$ cat config.mk
export PLATFORM = asap7
export DESIGN_NAME = pe_sequencer
export DESIGN_NICKNAME = d
export VERILOG_FILES = /design/src/rtl/pe_pkg.sv /design/src/rtl/pe_sequencer.sv
export SDC_FILE = /design/constraint.sdc
export NUM_CORES = 1
export LEC_CHECK = 0
export BUFFER_PORTS_ARGS = -buffer_cell BUFx2_ASAP7_75t_R
export CORE_MARGIN = 1
export CORE_UTILIZATION = 44
export CORNER = TC
export CTS_BUF_LIST = BUFx16f_ASAP7_75t_R
export DETAILED_ROUTE_END_ITERATION = 10
export PLACE_DENSITY = 0.77
export SYNTH_ARGS = -nofsm -noshare
export SYNTH_HDL_FRONTEND = slang
export SYNTH_SLANG_ARGS = --single-unit
$ cat constraint.sdc
# times in ps, capacitances in fF
create_clock -name clk -period 242 [get_ports clk]
set_input_delay 36.3 -clock clk [delete_from_list [all_inputs] [get_ports clk]]
set_output_delay 36.3 -clock clk [all_outputs]
set_load 1 [all_outputs]
$ cat src/rtl/pe_pkg.sv
// Shared definitions for the PE job sequencer: state encoding, default widths
// and the vector-length clamp helper.
package pe_pkg;

  localparam int unsigned DATA_W_DEF = 8;
  localparam int unsigned OUT_W_DEF  = 8;
  localparam int unsigned DEPTH_DEF  = 32;
  localparam int unsigned ADDR_W_DEF = 6;

  typedef enum logic [2:0] {
    ST_IDLE   = 3'd0,
    ST_CLR    = 3'd1,
    ST_LOAD_W = 3'd2,
    ST_LOAD_I = 3'd3,
    ST_DRAIN  = 3'd4
  } state_t;

  // A zero or oversized length means "full buffer".
  function automatic int unsigned LEN_CLAMP(input int unsigned len, input int unsigned depth);
    return ((len == 0) || (len > depth)) ? depth : len;
  endfunction

endpackage

$ cat src/rtl/pe_sequencer.sv
// Runs one dot-product job on a PE: clear, stream weights, stream inputs,
// wait out the PE pipeline, then capture the result.
module pe_sequencer
  import pe_pkg::*;
#(
  parameter int unsigned DATA_W = DATA_W_DEF,
  parameter int unsigned OUT_W  = OUT_W_DEF,
  parameter int unsigned DEPTH  = DEPTH_DEF,
  parameter int unsigned ADDR_W = ADDR_W_DEF,
  parameter int unsigned PE_LAT = 2
) (
  input  logic              clk,
  input  logic              reset,
  input  logic              start,
  input  logic [ADDR_W-1:0] vec_len,
  output logic              busy,
  output logic              done,
  output logic              wbuf_rd,
  output logic [ADDR_W-1:0] wbuf_addr,
  input  logic [DATA_W-1:0] wbuf_data,
  output logic              ibuf_rd,
  output logic [ADDR_W-1:0] ibuf_addr,
  input  logic [DATA_W-1:0] ibuf_data,
  output logic              pe_reset,
  output logic [DATA_W-1:0] pe_w,
  output logic [DATA_W-1:0] pe_in,
  input  logic [OUT_W-1:0]  pe_out,
  output logic [OUT_W-1:0]  result,
  output logic              result_valid
);

  localparam int unsigned DCNT_W = (PE_LAT > 1) ? $clog2(PE_LAT) : 1;

  state_t            state, state_nxt;
  logic [ADDR_W-1:0] cnt, cnt_nxt;
  logic [ADDR_W-1:0] len_m1, len_m1_nxt;
  logic [DCNT_W-1:0] dcnt, dcnt_nxt;
  logic              done_nxt;
  logic [OUT_W-1:0]  result_nxt;

  // Next state, counters and decoded outputs; reads run one cycle ahead of use.
  always_comb begin
    state_nxt  = state;
    cnt_nxt    = cnt;
    len_m1_nxt = len_m1;
    dcnt_nxt   = dcnt;
    done_nxt   = 1'b0;
    result_nxt = result;
    busy       = 1'b0;
    wbuf_rd    = 1'b0;
    wbuf_addr  = '0;
    ibuf_rd    = 1'b0;
    ibuf_addr  = '0;
    pe_reset   = 1'b0;
    pe_w       = '0;
    pe_in      = '0;

    case (state)
      ST_IDLE: begin
        if (start) begin
          state_nxt  = ST_CLR;
          len_m1_nxt = ADDR_W'(LEN_CLAMP(32'(vec_len), DEPTH) - 32'd1);
          cnt_nxt    = '0;
          dcnt_nxt   = '0;
        end
      end
      ST_CLR: begin
        busy      = 1'b1;
        pe_reset  = 1'b1;
        wbuf_rd   = 1'b1;
        cnt_nxt   = '0;
        state_nxt = ST_LOAD_W;
      end
      ST_LOAD_W: begin
        busy = 1'b1;
        pe_w = wbuf_data;
        if (cnt == len_m1) begin
          // Prefetch input element 0 so LOAD_I starts without a bubble.
          ibuf_rd   = 1'b1;
          cnt_nxt   = '0;
          state_nxt = ST_LOAD_I;
        end else begin
          wbuf_rd   = 1'b1;
          wbuf_addr = ADDR_W'(cnt + 1'b1);
          cnt_nxt   = ADDR_W'(cnt + 1'b1);
        end
      end
      ST_LOAD_I: begin
        busy  = 1'b1;
        pe_in = ibuf_data;
        if (cnt == len_m1) begin
          dcnt_nxt  = '0;
          state_nxt = ST_DRAIN;
        end else begin
          ibuf_rd   = 1'b1;
          ibuf_addr = ADDR_W'(cnt + 1'b1);
          cnt_nxt   = ADDR_W'(cnt + 1'b1);
        end
      end
      ST_DRAIN: begin
        busy = 1'b1;
        if (dcnt == DCNT_W'(PE_LAT - 1)) begin
          done_nxt   = 1'b1;
          result_nxt = pe_out;
          state_nxt  = ST_IDLE;
        end else begin
          dcnt_nxt = DCNT_W'(dcnt + 1'b1);
        end
      end
      default: state_nxt = ST_IDLE;
    endcase
  end

  always_ff @(posedge clk) begin
    if (reset) begin
      state        <= ST_IDLE;
      cnt          <= '0;
      len_m1       <= '0;
      dcnt         <= '0;
      done         <= 1'b0;
      result_valid <= 1'b0;
      result       <= '0;
    end else begin
      state        <= state_nxt;
      cnt          <= cnt_nxt;
      len_m1       <= len_m1_nxt;
      dcnt         <= dcnt_nxt;
      done         <= done_nxt;
      result_valid <= done_nxt;
      result       <= result_nxt;
    end
  end

endmodule

$ cat asap7_excerpts/config.mk
# Some lines of asap7/config.mk
# The design's config.mk overrides what is set with ?=.
export DONT_USE_CELLS          = *x1p*_ASAP7* *xp*_ASAP7*
export DONT_USE_CELLS          += SDF* ICG*
export MIN_ROUTING_LAYER       ?= M2
export MIN_CLK_ROUTING_LAYER   ?= M4
export MAX_ROUTING_LAYER       ?= M7
$ cat asap7_excerpts/tech.lef
# Some lines of asap7/lef/asap7_tech_1x_201209.lef
LAYER M2
  TYPE ROUTING ;
  DIRECTION HORIZONTAL ;
  WIDTH 0.018 ;
  PITCH 0.045 0.036 ;
END M2
LAYER M3
  TYPE ROUTING ;
  DIRECTION VERTICAL ;
  PITCH 0.036 ;
  WIDTH 0.018 ;
END M3
LAYER M4
  TYPE ROUTING ;
  DIRECTION HORIZONTAL ;
  PITCH 0.048 ;
  WIDTH 0.024 ;
END M4
LAYER M5
  TYPE ROUTING ;
  DIRECTION VERTICAL ;
  PITCH 0.048 ;
  WIDTH 0.024 ;
END M5
LAYER M6
  TYPE ROUTING ;
  DIRECTION HORIZONTAL ;
  PITCH 0.064 ;
  WIDTH 0.032 ;
END M6
LAYER M7
  TYPE ROUTING ;
  DIRECTION VERTICAL ;
  PITCH 0.064 ;
  WIDTH 0.032 ;
  TYPE ROUTING ;
  DIRECTION VERTICAL ;
END M7
# Some lines of asap7/lef/asap7sc7p5t_28_R_1x_220121a.lef
SITE asap7sc7p5t
  CLASS CORE ;
  SIZE 0.054 BY 0.270 ;
END asap7sc7p5t
$ cat asap7_excerpts/setRC.tcl
# Some lines of asap7/setRC.tcl
# Resistance in kohm and capacitance in fF, per um of wire. Final timing uses extracted values instead.
set_layer_rc -layer M2 -resistance 4.62311E-02 -capacitance 1.84542E-01
set_layer_rc -layer M3 -resistance 3.63251E-02 -capacitance 1.53955E-01
set_layer_rc -layer M4 -resistance 2.03083E-02 -capacitance 1.89434E-01
set_layer_rc -layer M5 -resistance 1.93005E-02 -capacitance 1.71593E-01
set_layer_rc -layer M6 -resistance 1.18619E-02 -capacitance 1.76146E-01
set_layer_rc -layer M7 -resistance 1.25311E-02 -capacitance 1.47030E-01
set_wire_rc -signal -resistance 3.23151E-02 -capacitance 1.73323E-01
set_wire_rc -clock -resistance 5.13971E-02 -capacitance 1.44549E-01
$ cat asap7_excerpts/cells.lib
/* An excerpt, not the whole library; the values are those that the flow read. It holds, for a
   selection of cell families, the type with the most instances after synthesis of the first run. It
   also covers part of the worst setup path after synthesis of the first run. Some of that path's
   arcs have their delay table, in full. Further tables are examples, with their first few index
   points only. Units and nominal conditions, the same in each file, are given once. Everything else
   is left out. */
/* asap7/lib/NLDM/asap7sc7p5t_AO_RVT_TT_nldm_211120.lib.gz */
library (asap7sc7p5t_AO_RVT_TT_nldm_211120) {
  delay_model : table_lookup;
  capacitive_load_unit (1,ff);
  leakage_power_unit : "1pW";
  time_unit : "1ps";
  voltage_unit : "1V";
  nom_temperature : 25;
  nom_voltage : 0.7;
  operating_conditions (PVT_0P7V_25C) {
    process : 1;
    temperature : 25;
    voltage : 0.7;
  }
  lu_table_template (delay_template_7x7_x1) {
    variable_1 : input_net_transition;
    variable_2 : total_output_net_capacitance;
  }
  cell (AOI21x1_ASAP7_75t_R) {
    area : 0.11664;
    pin (Y) {
      direction : output;
      function : "(!A1 * !B) + (!A2 * !B)";
      max_capacitance : 23.04;
      timing () {
        related_pin : "A1";
        timing_sense : negative_unate;
        timing_type : combinational;
        cell_fall (delay_template_7x7_x1) {
          index_1 ("5, 10, 20, 40, 80, 160, 320");
          index_2 ("0.36, 0.72, 1.44, 2.88, 5.76, 11.52, 23.04");
          values ( \
            "6.9247, 8.00895, 10.1289, 14.2799, 22.5099, 38.838, 71.5147", \
            "8.50124, 9.59464, 11.6793, 15.8575, 24.0835, 40.409, 73.1227", \
            "10.8871, 12.3065, 14.8763, 19.2206, 27.3657, 43.7184, 76.4218", \
            "13.9507, 15.9235, 19.3821, 25.0564, 34.2292, 50.5157, 82.9706", \
            "17.9599, 20.5863, 25.2465, 32.6864, 45.0458, 64.0724, 96.4819", \
            "23.1879, 26.6457, 32.806, 42.8356, 59.5936, 84.6131, 123.871", \
            "29.6373, 34.2868, 42.3219, 55.9951, 78.002, 112.476, 164.129" \
          );
        }
      }
    }
    pin (A1) {
      direction : input;
      capacitance : 1.11252;
    }
    pin (A2) {
      direction : input;
      capacitance : 0.963289;
    }
    pin (B) {
      direction : input;
      capacitance : 1.13437;
    }
  }
}
/* asap7/lib/NLDM/asap7sc7p5t_INVBUF_RVT_TT_nldm_220122.lib.gz */
library (asap7sc7p5t_INVBUF_RVT_TT_nldm_211120) {
  cell (INVx1_ASAP7_75t_R) {
    area : 0.04374;
    leakage_power () {
      value : 51.1588;
    }
    pin (Y) {
      direction : output;
      function : "!A";
      max_capacitance : 46.08;
    }
    pin (A) {
      direction : input;
      capacitance : 0.619928;
    }
  }
}
/* asap7/lib/NLDM/asap7sc7p5t_OA_RVT_TT_nldm_211120.lib.gz */
library (asap7sc7p5t_OA_RVT_TT_nldm_211120) {
  cell (OA211x2_ASAP7_75t_R) {
    area : 0.11664;
    leakage_power () {
      value : 158.446;
    }
    pin (Y) {
      direction : output;
      function : "(A1 * B * C) + (A2 * B * C)";
      max_capacitance : 92.16;
    }
    pin (A1) {
      direction : input;
      capacitance : 0.488092;
    }
    pin (A2) {
      direction : input;
      capacitance : 0.516908;
    }
    pin (B) {
      direction : input;
      capacitance : 0.393812;
    }
    pin (C) {
      direction : input;
      capacitance : 0.404454;
    }
  }
}
/* asap7/lib/NLDM/asap7sc7p5t_SEQ_RVT_TT_nldm_220123.lib */
library (asap7sc7p5t_SEQ_RVT_TT_nldm_220123) {
  lu_table_template (delay_template_7x7) {
    variable_1 : input_net_transition;
    variable_2 : total_output_net_capacitance;
  }
  power_lut_template (passive_power_template_7x1) {
    variable_1 : input_transition_time;
  }
  cell (DFFHQNx1_ASAP7_75t_R) {
    area : 0.2916;
    leakage_power () {
      value : 229.737;
    }
    pin (QN) {
      direction : output;
      function : "IQN";
      max_capacitance : 46.08;
      timing () {
        related_pin : "CLK";
        timing_sense : non_unate;
        timing_type : rising_edge;
        cell_fall (delay_template_7x7) {
          index_1 ("5, 10, 20, 40, 80, 160, 320");
          index_2 ("0.72, 1.44, 2.88, 5.76, 11.52, 23.04, 46.08");
          values ( \
            "45.3965, 50.6291, 58.9449, 71.3712, 92.0028, 130.155, 205.035", \
            "47.1353, 52.3665, 60.6831, 73.1098, 93.7363, 131.906, 206.78", \
            "50.4067, 55.6394, 63.9543, 76.3841, 97.0178, 135.181, 210.049", \
            "56.0443, 61.2689, 69.5821, 82.014, 102.663, 140.816, 215.688", \
            "63.7522, 69.0054, 77.3232, 89.7627, 110.403, 148.556, 223.446", \
            "74.2208, 79.4393, 87.7537, 100.194, 120.85, 159.017, 233.905", \
            "88.24, 93.4425, 101.744, 114.199, 134.848, 173.039, 247.907" \
          );
        }
      }
    }
    pin (CLK) {
      direction : input;
      capacitance : 0.474736;
      internal_power () {
        when : "(!D * !QN)";
        fall_power (passive_power_template_7x1) {
          index_1 ("5, 10, 20");
          values ( \
            "0.573837, 0.570405, 0.564506" \
          );
        }
      }
    }
    pin (D) {
      direction : input;
      capacitance : 0.558822;
    }
    ff (IQN,IQNN) {
      clocked_on : "CLK";
      next_state : "!D";
    }
  }
}
/* asap7/lib/NLDM/asap7sc7p5t_SIMPLE_RVT_TT_nldm_211120.lib.gz */
library (asap7sc7p5t_SIMPLE_RVT_TT_nldm_211120) {
  lu_table_template (delay_template_7x7_x1) {
    variable_1 : input_net_transition;
    variable_2 : total_output_net_capacitance;
  }
  power_lut_template (power_template_7x7_x1) {
    variable_1 : input_transition_time;
    variable_2 : total_output_net_capacitance;
  }
  cell (AND2x2_ASAP7_75t_R) {
    area : 0.08748;
    pin (Y) {
      direction : output;
      function : "(A * B)";
      max_capacitance : 92.16;
      timing () {
        related_pin : "B";
        timing_sense : positive_unate;
        timing_type : combinational;
        cell_fall (delay_template_7x7_x1) {
          index_1 ("5, 10, 20, 40, 80, 160, 320");
          index_2 ("1.44, 2.88, 5.76, 11.52, 23.04, 46.08, 92.16");
          values ( \
            "19.0076, 22.1021, 27.4, 37.0981, 55.9564, 93.4625, 168.359", \
            "20.6979, 23.8095, 29.1045, 38.8141, 57.6798, 95.1968, 170.106", \
            "24.3725, 27.4639, 32.7735, 42.4365, 61.305, 98.8263, 173.737", \
            "30.8326, 34.0313, 39.3245, 49.0644, 67.8802, 105.382, 180.273", \
            "39.9316, 43.3393, 48.9381, 58.8166, 77.7734, 115.191, 190.062", \
            "52.7046, 56.5145, 62.5248, 72.6568, 91.5942, 129.17, 203.843", \
            "70.514, 74.9035, 81.5415, 92.181, 111.274, 148.692, 223.792" \
          );
        }
      }
    }
    pin (A) {
      direction : input;
      capacitance : 0.483326;
    }
    pin (B) {
      direction : input;
      capacitance : 0.526322;
    }
  }
  cell (AND3x1_ASAP7_75t_R) {
    area : 0.08748;
    leakage_power () {
      value : 100.76;
    }
    pin (Y) {
      direction : output;
      function : "(A * B * C)";
      max_capacitance : 46.08;
      internal_power () {
        related_pin : "C";
        rise_power (power_template_7x7_x1) {
          index_1 ("5, 10, 20");
          index_2 ("0.72, 1.44, 2.88");
          values ( \
            "0.0961498, 0.100344, 0.104852", \
            "0.092988, 0.09699, 0.101525", \
            "0.0883267, 0.0919577, 0.0942104" \
          );
        }
      }
    }
    pin (A) {
      direction : input;
      capacitance : 0.589755;
    }
    pin (B) {
      direction : input;
      capacitance : 0.553015;
    }
    pin (C) {
      direction : input;
      capacitance : 0.55229;
    }
  }
  cell (NAND2x1_ASAP7_75t_R) {
    area : 0.08748;
    leakage_power () {
      value : 91.2355;
    }
    pin (Y) {
      direction : output;
      function : "(!A) + (!B)";
      max_capacitance : 46.08;
    }
    pin (A) {
      direction : input;
      capacitance : 0.990183;
    }
    pin (B) {
      direction : input;
      capacitance : 0.990331;
    }
  }
}
After elaboration in Yosys (flattened, before gate mapping)

Index checks and enable logic that the tools add are counted.

Add/sub/neg operators: 3
Multiply operators: 0
Divide/modulo/power cells: 0
Magnitude comparators: 1
Equal/unequal tests: 10
Shift-type cells: 0
Muxes and demuxes: 25
Bitwise operators: 1
Reductions and logical operators: 12

Operator list:

| kind                  | count |
|---|---|
| $mux W6               | 6 |
| $pmux W6 S4           | 1 |
| $mux W8               | 2 |
| $pmux W3 S5           | 1 |
| $mux W3               | 4 |
| $ne A2 B2 Y1 const B  | 5 |
| $mux W1               | 8 |
| $add A6 B1 Y6 const B | 1 |
| $eq A3 B2 Y1 const B  | 2 |
| $eq A6 B6 Y1          | 1 |
| $gt A6 B6 Y1 const B  | 1 |
| $logic_not A6 Y1      | 1 |
| $reduce_and A3 Y1     | 2 |
| $sub A6 B1 Y6 const B | 1 |
| $pmux W1 S2           | 2 |
| $reduce_and A2 Y1     | 2 |
| $reduce_and A4 Y1     | 1 |
| $reduce_bool A4 Y1    | 1 |
| $reduce_or A4 Y1      | 1 |
| $eq A3 B1 Y1 const B  | 1 |
| $eq A3 B3 Y1 const B  | 1 |
| $logic_not A3 Y1      | 1 |
| $pmux W1 S3           | 1 |
| $reduce_bool A3 Y1    | 1 |
| 4 further kinds       | 4 |

Register bits: 25
Latch bits: 0
Memory bits (writable): 0
ROM bits: 0
Bits of input ports: 33
Output and inout bits: 42
Word-level logic and storage cells: 58
Memories: 0

Logic depth before layout (Yosys ltp)

Gate-level depths: netlist of the first run.

Word-level depth: 4
Depth in mapped cells: 7
Depth with buffers taken out: 6

Least setup slack after synthesis of the first run

OpenSTA, ideal clock, no wires.

Path kind: register -> output
Start point: reg cnt[4]
End point: out ibuf_rd
Arrival time: 216.3 ps
Required time: 205.7 ps
Setup slack: -10.6 ps
Cell stages (with the launch flop): 7
Buffers on the path: 0
Cell sequence: DFFHQNx1 -> INVx2 -> OA222x2 -> AND3x4 -> AOI21x1 -> AND2x2 -> AO21x1

Word-level cells in the longest chain between the ends: 3
Elaborated cells between the ends (all ways): 4
Classes of those cells: eq/ne: 1; mux: 3

RTL lines:

| element                           | RTL line                               | text |
|---|---|---|
| start: declaration                | pe_sequencer.sv:35                     | `logic [ADDR_W-1:0] cnt, cnt_nxt;` |
| start signal: assignment          | pe_sequencer.sv:125                    | `cnt <= cnt_nxt;` |
| $eq A6 B6 Y1 (*)                  | pe_sequencer.sv:77, pe_sequencer.sv:91 |  |
| $mux W1, on equally long branches | pe_sequencer.sv:91, pe_sequencer.sv:77 |  |
| $pmux W1 S2 (*)                   | pe_sequencer.sv:58                     | `case (state)` |
| end: declaration                  | pe_sequencer.sv:21                     | `output logic ibuf_rd,` |

Mark *: on every way between the ends. The rest lies on a longest branch, timed or not.

Worst setup path after layout of the first run

Start point: reg cnt[1]
End point: out ibuf_addr[1]

Word-level cells in the longest chain between the ends: 3
Elaborated cells between the ends (all ways): 4
Classes of those cells: add/sub: 1; eq/ne: 1; mux: 2

RTL lines:

| element                                              | RTL line                               | text |
|---|---|---|
| $add A6 B1 Y6 / $eq A6 B6 Y1 (equally long branches) | pe_sequencer.sv:96, pe_sequencer.sv:91 |  |
| $mux W6 (*)                                          | pe_sequencer.sv:91                     | `if (cnt == len_m1) begin` |
| $mux W6 (*)                                          | pe_sequencer.sv:58                     |  |
| end: declaration                                     | pe_sequencer.sv:22                     | `output logic [ADDR_W-1:0] ibuf_addr,` |

Marked as above.

Cells and area after synthesis of the first run, for the excerpt's cell types

Cells by type:

| cell             | count | area (µm²) |
|---|---|---|
| DFFHQNx1         | 24    | 6.998 |
| AND3x1           | 23    | 2.012 |
| AND2x2           | 21    | 1.837 |
| INVx1            | 20    | 0.875 |
| OA211x2          | 14    | 1.633 |
| NAND2x1          | 10    | 0.875 |
| AOI21x1          | 2     | 0.233 |
| other types (27) | 70    | 8.165 |
| total            | 184   | 22.628 |

Worst setup path after synthesis of the first run, arc by arc

OpenSTA, ideal clock, no wires.

Path kind: register -> output
Launch clock arrival: 0.0 ps

Arcs:

| cell     | pins    | edges      | input transition (ps) | fanout | output load (fF) | cell delay (ps) |
|---|---|---|---|---|---|---|
| DFFHQNx1 | CLK->QN | rise->fall | 0.0                   | 3      | 4.64             | 64.8 |
| INVx2    | A->Y    | fall->rise | 46.1                  | 3      | 2.24             | 18.7 |
| OA222x2  | A2->Y   | rise->rise | 21.3                  | 1      | 0.98             | 36.1 |
| AND3x4   | C->Y    | rise->rise | 13.7                  | 4      | 4.54             | 32.4 |
| AOI21x1  | A1->Y   | rise->fall | 18.1                  | 2      | 1.73             | 15.1 |
| AND2x2   | B->Y    | fall->fall | 18.9                  | 4      | 2.08             | 25.4 |
| AO21x1   | B->Y    | fall->fall | 12.1                  | 1      | 1.00             | 23.8 |

Arrival time: 216.3 ps
Required time: 205.7 ps
Setup slack: -10.6 ps

==> results of run 1 <==
## stage by stage
step	setup TNS, ps	instance area, µm²
after floorplan	-21.7	22.6
after global placement	-121	31.0
after detailed placement	-142	31.0
after CTS	-923	34.2
after global routing	-1244	37.0
final	-1028	37.0
## worst max-delay path, delay by kind of cell (launching register included)
family | cells | cell delay (ps)
buffers and inverters | 2 | 45
AOI/OAI and AO/OA | 1 | 17
DFF | 1 | 62
and+or+nand+nor | 2 | 60
xor gates and xnor gates | 1 | 41
## synth_stat cells (all sizes together) (2+ instances only)
cell / count
AOI21: 2
AND4: 2
DFFHQN: 24
BUF: 12
OR3: 7
OA211: 14
NOR2: 9
AO32: 4
INV: 24
AND3: 24
AO21: 3
XOR2: 3
AO221: 2
OR2: 2
NAND2: 12
OA21: 3
AOI22: 2
XNOR2: 7
AND2: 21
OAI21: 4
## sequential cells by signal, indices dropped and copies added (netlist names)
name	cells
cnt	6
dcnt	1
len_m1	5
result	8
result_valid	1
state	3
## logic make-up (layout without fill, tap and decap cells)
kind of cell	count (synthesis)	in the layout	synth area share, %
buffers and inverters	36	149	10.2
XOR/XNOR	10	10	7.22
AND/OR/NAND/NOR	77	77	31.6
flip-flops	24	24	30.9
AO/OA/AOI/OAI	37	37	20.1
## repair_timing
item,4_1_cts,5_1_grt
cloned,1,1
pin swaps,32,23
hold buffers,0,0
gates resized for setup,47,41
setup buffers,7,12
setup endpoints to repair,32,37
## layout make-up
class,instances,area [µm²]
Clock buffer,3,0.962
Fill cell,217,13.1
Timing Repair Buffer,121,11.7
Sequential cell,24,7.03
Clock inverter,1,0.0729
Tap cell,52,1.52
Multi-Input combinational cell,124,14.5
Inverter,24,1.20
## cell usage in the layout (no fill, tap or decap), types with 2 or more instances in the layout
master    Yosys  layout
AND2x2       21       5
AND2x4        0      16
AND3x1       23      21
AND3x4        1       3
AND4x1        2       2
AO21x1        3       3
AO32x1        4       4
AOI21x1       2       2
AOI22x1       2       2
BUFx16f       0       3
BUFx2         4      43
BUFx3         5      50
BUFx6f        3      27
DFFHQNx1     24      22
DFFHQNx2      0       2
INVx1        20      19
INVx2         3       3
INVx3         0       2
NAND2x1      10      10
NAND2x2       2       2
NOR2x1        8       8
OA211x2      14      14
OA21x2        3       3
OAI21x1       4       4
OR3x1         7       7
XNOR2x2       6       6
XOR2x2        2       2
## routing by layer
layer | vias to the layer above | GRT usage, % | wire [µm]
M3 | 139 | 16.5 | 361
M7 | - | 0 | 0
M2 | 1115 | 16.4 | 219
M5 | 0 | 4.50 | 46
M1 | 844 | - | -
M4 | 54 | 2.16 | 50
M6 | 0 | 0 | 0
## power by group
part | switching, W | internal [W] | leakage (nW) | total (W)
clock network | 0.0000460 | 0.0000877 | 1.61 | 0.000134
registers | 0.00000505 | 0.000127 | 5.41 | 0.000132
logic | 0.0000681 | 0.0000938 | 39.4 | 0.000162
total | 0.000119 | 0.000309 | 46.4 | 0.000428
## worst paths after layout
check                                         start                      to  slack, ps  cells past startpoint
worst max-delay path            cnt[1]$_SDFFE_PP0P_            ibuf_addr[1]        -58                      6
worst min-delay path                      pe_out[3]  result[3]$_SDFFE_PP0P_         32                      2
worst max register to register  cnt[1]$_SDFFE_PP0P_     cnt[0]$_SDFFE_PP0P_        -29                      8
worst min register to register    dcnt$_SDFFE_PP0P_   state[2]$_SDFFE_PP0P_         72                      2
==> run_results.csv, run 1 <==
group,metric,value,unit
run_status,outcome,"finished with violations",
run_status,violations,"negative setup slack",
critical_path,cp.required,206,ps
critical_path,worstPathArrival,263,ps
hold_path,hp-class,"input port to register",
place,dp.cells,325,
synth,synth.area.top_cells,"DFFHQNx1, AND3x1, AND2x2",
global_route,grt_pass1_wl,901,µm
cts,clk_latency,37,ps
cts,clock-sinks,24,
cts,clockBufferDepth,2,
timing,max_freq,3.34,GHz
timing,drv_slew,0,
finish,final_cells,349,
synth,synth_top_area_cell,"DFFHQNx1",
detailed_routing,vias,2152,
floorplanning,die_h,9.17,µm
synth,async_reset_ff_share,0,%
detailed_routing,post_drt_wl_per_cell,1.94,µm
timing,fin_skew,1.78,ps
place,io_buffers,74,
finish,drive_gt1_share,63.6,%
synth,synth_ff_type,"DFFHQNx1",
timing,setup_viol,38,
floorplanning,die_w,9.17,µm
global_route,grt_max_degree,18,
critical_path,path_common_cell,"BUFx3",
place,routabilityCongestion,0.503,
cts,htreeDepth,1,
critical_path,criticalPathCategory,"register to output pin",
cts,cts_buffers,3,
finish,area_growth,63.4,%
timing,whs,31.6,ps
synth,synth_area,22.6,µm²
floorplanning,initial_core_util,45.2,%
critical_path,path_cells,"XNOR2x2, AND3x4, AOI21x1, BUFx3, AND3x1, BUFx3",
critical_path,worst-path-max-fanout,6,
timing,relSlewSlack,79.1,%
detailed_routing,via_per_inst,6.17,
detailed_routing,ant_nets,0,
place,dp_hpwl,419,µm
finish,fin_util,73.9,%
synth,ys_ff_latch,24,
finish,final_net_count,331,
power,vdd_ir_drop_max,4090,µV
cts,clk_pin_slew_worst_paths,12,ps
synth,ys_warn_count,1,
detailed_routing,drtIter0Drc,45,
global_route,grt_pass1_vias,1997,
critical_path,critPathSlowestCell,"DFFHQNx1",
floorplanning,die_area,84.1,µm²
job,maxCapViolations,0,
synth,synthesis.nets,217,
timing,worst_slew_pin_slew,67.0,ps
synth,yosysTopAreaCellShare,30.9,%
detailed_routing,route.detailed.drc,0,
synth,syn_inst,184,
timing,hold_violations,0,
floorplanning,num_rows,26,
critical_path,cp-end-kind,"output pin",
global_route,overflow,0,
timing,fin_crit_sh,124,%
synth,syn_avg_cell_area,0.123,µm²
cts,cts_tree,"built",
synth,ys_seq_area_share,30.9,%
timing,setup_ws,-57.6,ps
floorplanning,ios,75,
finish,diodes,0,
power,power_density,11600,nW/µm²
timing,rsz0062_at_grt,"yes",
place,pre_cts_ws,-11.2,ps
floorplanning,core,50.0,µm²
timing,layout_min_cycle_time,300,ps
power,p_leak,46.4,nW
critical_path,crit_path_max_incr_delay,62,ps
critical_path,crit_path_start_kind,"register",
detailed_routing,totalWireLength,676,µm
power,power.total,0.000428,W
global_route,grtUsageTotal,8.13,%
cts,cts_root_buffer,"BUFx16f",
synth,synth_cell_type_count,34,
detailed_routing,first_pass_iters,4,
Power figures use the tool's default switching activity.
==> inputs of run 2 (changes only) <==
Settings changed: PLACE_DENSITY 0.77 to default, PLACE_DENSITY_LB_ADDON from default to 0.1.
==> run 2 against run 1 <==
  * The flow still finishes with violations (negative setup slack)
  * Critical path depth grew 1
  * Largest cell class unchanged
  * Fmax increased by 0.85%
  * Critical endpoint is now wbuf_addr[2]
  * Utilization decreased by 0.087 points
  * Register-to-register slack about the same
  * Global-route usage grew 0.47 points
  * Combinational power fell by 4%
  * Highest routed layer unchanged
  * Cell area shrank 0.12%
  * Worst hold slack got worse by 0.91 ps
==> run_results.csv, run 2 (same netlist as run 1, synthesis figures left out) <==
group,metric,value,unit
run_status,outcome,"finished with violations",
run_status,violations,"negative setup slack",
detailed_routing,drtIter0Drc,27,
finish,largest_reg_flops,8,
critical_path,cp.required,206,ps
place,routabilityCongestion,0.517,
timing,fin_crit_sh,123,%
critical_path,criticalPathCategory,"register to output pin",
place,dp_hpwl,409,µm
critical_path,worst-path-max-fanout,8,
finish,regMostFlops,"result",
timing,fin_skew,2.05,ps
floorplanning,ios,75,
job,maxCapViolations,0,
detailed_routing,post_drt_wl_per_cell,1.72,µm
global_route,grt_pass1_wl,929,µm
timing,whs,30.7,ps
critical_path,r2r_cells,9,
finish,mostFrequentLayoutCells,"BUFx2, BUFx3, BUFx6f, DFFHQNx1, AND3x1",
floorplanning,die_h,9.17,µm
place,io_buffers,74,
timing,worst_slew_pin_slew,69.2,ps
global_route,overflow,0,
timing,layout_min_cycle_time,297,ps
global_route,grt_max_degree,18,
finish,biggestRegsByFlops,"result x8, cnt x6, len_m1 x5",
timing,setup_ws,-55.1,ps
timing,drv_slew,0,
finish,fin_util,73.8,%
timing,tns,-922,ps
cts,clk_pin_slew_worst_paths,12,ps
hold_path,hold_depth,2,
finish,n_fill_cell,274,
floorplanning,die_w,9.17,µm
finish,ff_latch_area,7.04,µm²
global_route,grt_pass1_vias,2004,
detailed_routing,route.detailed.drc,0,
critical_path,crit_path_start_kind,"register",
cts,htreeDepth,1,
cts,clockBufferDepth,2,
floorplanning,initial_core_util,45.2,%
detailed_routing,via_per_inst,5.98,
finish,drive_gt1_share,64.5,%
global_route,grtUsageTotal,8.60,%
detailed_routing,first_pass_iters,3,
detailed_routing,ant_nets,0,
critical_path,cp-end-kind,"output pin",
cts,cts_buffers,3,
cts,clk_latency,38,ps
hold_path,hp-class,"input port to register",
timing,hold_violations,0,
cts,cts_tree,"built",
floorplanning,die_area,84.1,µm²
timing,relSlewSlack,78.4,%
critical_path,worstPathArrival,261,ps
timing,max_freq,3.37,GHz
finish,final_common_cell,"BUFx2",
cts,hold_buffers,0,
cts,cts_root_buffer,"BUFx16f",
cts,clock-sinks,24,
timing,rsz0062_at_grt,"yes",
power,p_leak,46.5,nW
finish,area_growth,63.2,%
finish,final_net_count,327,
timing,setup_viol,36,
power,power_density,11500,nW/µm²
detailed_routing,vias,2063,
floorplanning,num_rows,26,
floorplanning,core,50.0,µm²
detailed_routing,totalWireLength,593,µm
power,vdd_ir_drop_max,3950,µV
finish,diodes,0,
finish,multiInputGateArea,14.6,µm²
## run 2: metrics by stage
stage	cell area, µm²	std cells	worst slack, ps	total power [W]
floorplan	22.6	184	-7.08	0.000212
global placement	31.0	325	-9.73	0.000251
detailed placement	31.0	325	-13.3	0.000251
CTS	35.9	339	-50.6	0.000410
global route	36.9	345	-62.4	0.000434
finish	36.9	345	-55.1	0.000424
## run 2: cell type report
class                      count  area share [%]
multi-input combinational    124            39.6
timing repair buffer         117            31.3
sequential                    24            19.1
tap                           52            4.11
inverter                      24            3.16
clock buffer                   3            2.61
clock inverter                 1           0.197
## run 2: path summary, 6_finish.rpt
kind | slack [ps] | end | start
max | -55 | wbuf_addr[2] | cnt[2]$_SDFFE_PP0P_
min | 31 | result[7]$_SDFFE_PP0P_ | pe_out[7]
max reg2reg | -28 | cnt[1]$_SDFFE_PP0P_ | cnt[2]$_SDFFE_PP0P_
min reg2reg | 71 | state[2]$_SDFFE_PP0P_ | dcnt$_SDFFE_PP0P_
## run 2: metal layers
metal	share of wire (%)	GRT usage (%)	routed length, µm	vias to the layer above
M7	0	0	0	-
M6	0	0	0	0
M5	8.4	4.55	50	0
M2	35	17.1	209	1047
M3	49	17.1	291	118
M4	7.1	3.11	42	63
M1	-	-	-	835
## run 2: worst max-delay path: stages, from the launching register on
cell      delay [ps]
DFFHQNx1          56
INVx2             17
AOI22x1           12
OA211x2           45
BUFx6f            22
NAND2x2           21
AND3x1            30
BUFx3             18
## run 2: what timing repair did
item	CTS	global route
gates resized for setup	80	11
setup buffers	9	5
endpoints found under the setup margin	32	50
gates cloned	2	2
pin swaps	32	21
## run 2: report_power, final
| part | leakage (nW) | internal [W] | switching (W) |
|---|---|---|---|
| registers | 5.46 | 0.000127 | 0.00000574 |
| clock network | 1.61 | 0.0000877 | 0.0000473 |
| logic | 39.5 | 0.0000919 | 0.0000635 |
| total | 46.5 | 0.000307 | 0.000117 |
==> inputs of run 3 (changes only) <==
--- a/constraint.sdc
+++ b/constraint.sdc
@@ -4,2 +4,2 @@
 set_output_delay 36.3 -clock clk [all_outputs]
-set_load 1 [all_outputs]
+set_load 0.5 [all_outputs]
==> run 3 against run 2 <==
  * First-iteration DRC count up 33%
  * Fmax up 2.0%
  * Total power down 5.0%
  * The flow still finishes with violations (negative setup slack)
==> run_results.csv, run 3 (same netlist as run 1, synthesis figures left out) <==
group,metric,value,unit
place,dp_hpwl,410,µm
power,p_leak,44.2,nW
finish,largest_reg_flops,8,
finish,diodes,0,
finish,ff_latch_area,7.03,µm²
finish,n_fill_cell,264,
detailed_routing,vias,2022,
timing,drv_slew,0,
timing,worst_slew_pin_slew,61.8,ps
critical_path,crit_path_max_incr_delay,63,ps
critical_path,cp-end-kind,"output pin",
finish,regMostFlops,"result",
global_route,grt_pass1_wl,865,µm
floorplanning,initial_core_util,45.2,%
detailed_routing,m2Wirelength,195,µm
timing,rsz0062_at_grt,"yes",
floorplanning,die_area,84.1,µm²
detailed_routing,post_drt_wl_per_cell,1.58,µm
finish,final_net_count,326,
critical_path,path_cells,"OR3x1, OR2x6, NOR2x2, XOR2x1, INVx2, AND2x2, BUFx3",
critical_path,crit_buf_inv,2,
place,placed_area,31.0,µm²
cts,cts_tree,"built",
timing,setup_viol,43,
cts,cts_root_buffer,"BUFx16f",
power,power_density,11200,nW/µm²
floorplanning,die_w,9.17,µm
timing,relSlewSlack,80.7,%
run_status,outcome,"finished with violations",
cts,hold_buffers,0,
place,routabilityCongestion,0.522,
critical_path,criticalPathCategory,"register to output pin",
timing,fin_crit_sh,120,%
finish,drive_gt1_share,65.4,%
detailed_routing,route.detailed.drc,0,
hold_path,hp-class,"input port to register",
detailed_routing,drtIter0Drc,36,
finish,postLayoutCellArea,36.0,µm²
critical_path,cp_top_family,"simple AND/OR/NAND/NOR gates",
finish,final_common_cell,"BUFx2",
global_route,grtUsageTotal,7.72,%
place,pre_cts_ws,-10.8,ps
timing,layout_min_cycle_time,291,ps
detailed_routing,first_pass_iters,2,
cts,cts_buffers,3,
timing,hold_violations,0,
cts,clockBufferDepth,2,
detailed_routing,via_per_inst,5.88,
finish,area_growth,59.3,%
cts,clk_latency,37,ps
power,power.total,0.000403,W
critical_path,critPathSlowestCell,"DFFHQNx1",
finish,biggestRegsByFlops,"result x8, cnt x6, len_m1 x5",
global_route,overflow,0,
critical_path,crit_path_start_kind,"register",
floorplanning,core,50.0,µm²
critical_path,worstPathArrival,255,ps
floorplanning,die_h,9.17,µm
timing,tns,-919,ps
detailed_routing,wl_m4,44,µm
global_route,grt_pass1_vias,1937,
critical_path,cp.required,206,ps
cts,clk_pin_slew_worst_paths,12,ps
floorplanning,ios,75,
timing,max_freq,3.43,GHz
detailed_routing,ant_nets,0,
run_status,violations,"negative setup slack",
finish,multiInputGateArea,14.4,µm²
critical_path,worst-path-max-fanout,5,
detailed_routing,m3_length,260,µm
timing,setup_ws,-49.4,ps
global_route,grt_max_degree,18,
floorplanning,num_rows,26,
power,vdd_ir_drop_max,3830,µV
cts,clock-sinks,24,
timing,fin_skew,1.83,ps
place,io_buffers,74,
job,maxCapViolations,0,
cts,htreeDepth,1,
finish,fin_util,72.0,%
finish,mostFrequentLayoutCells,"BUFx2, BUFx3, DFFHQNx1, AND3x1, INVx1",
detailed_routing,totalWireLength,543,µm
## run 3: cell types whose count changed in the layout (fill, tap and decap cells not counted), moves of 5 or more
cell / delta
AND2x2: +8
AND2x4: -8
NAND2x2: +5
BUFx6f: -9
BUFx2: +7
NAND2x1: -5
## run 3: timing repair
item,in CTS,in global routing
pin swaps,21,29
hold endpoints to repair,0,0
endpoints found under the setup margin,32,48
gates resized for setup,31,36
setup buffers,7,7
cloned,1,0
## run 3: final timing paths
check	startpoint	endpoint	slack (ps)	depth (start not counted)
max reg2reg	cnt[2]$_SDFFE_PP0P_	cnt[1]$_SDFFE_PP0P_	-9	8
min reg2reg	dcnt$_SDFFE_PP0P_	state[2]$_SDFFE_PP0P_	72	2
min	pe_out[0]	result[0]$_SDFFE_PP0P_	32	2
max	cnt[0]$_SDFFE_PP0P_	ibuf_addr[5]	-49	7
## run 3: layout make-up
class                      instances  area share (%)
clock inverter                     1           0.202
inverter                          24            3.24
multi-input combinational        124            40.0
sequential                        24            19.5
tap                               52            4.21
timing repair buffer             116            30.1
clock buffer                       3            2.67
## run 3: power breakdown
part	switching [W]	internal (W)
clock network	0.0000445	0.0000876
registers	0.00000556	0.000127
logic	0.0000577	0.0000796
total	0.000108	0.000295
## run 3: through the flow
stage | std cells | hold slack [ps]
floorplan | 184 | 55.7
global placement | 325 | 71.4
detailed placement | 325 | 71.5
CTS | 337 | 31.7
global route | 344 | 30.0
finish | 344 | 31.6
## run 3: per-layer routing
metal | share of wire (%) | vias to the layer above | track usage [%]
M7 | 0 | - | 0
M6 | 0 | 0 | 0
M5 | 7.7 | 0 | 3.50
M4 | 8.1 | 59 | 2.63
M3 | 48 | 124 | 15.0
M2 | 36 | 1006 | 16.4
M1 | - | 833 | -
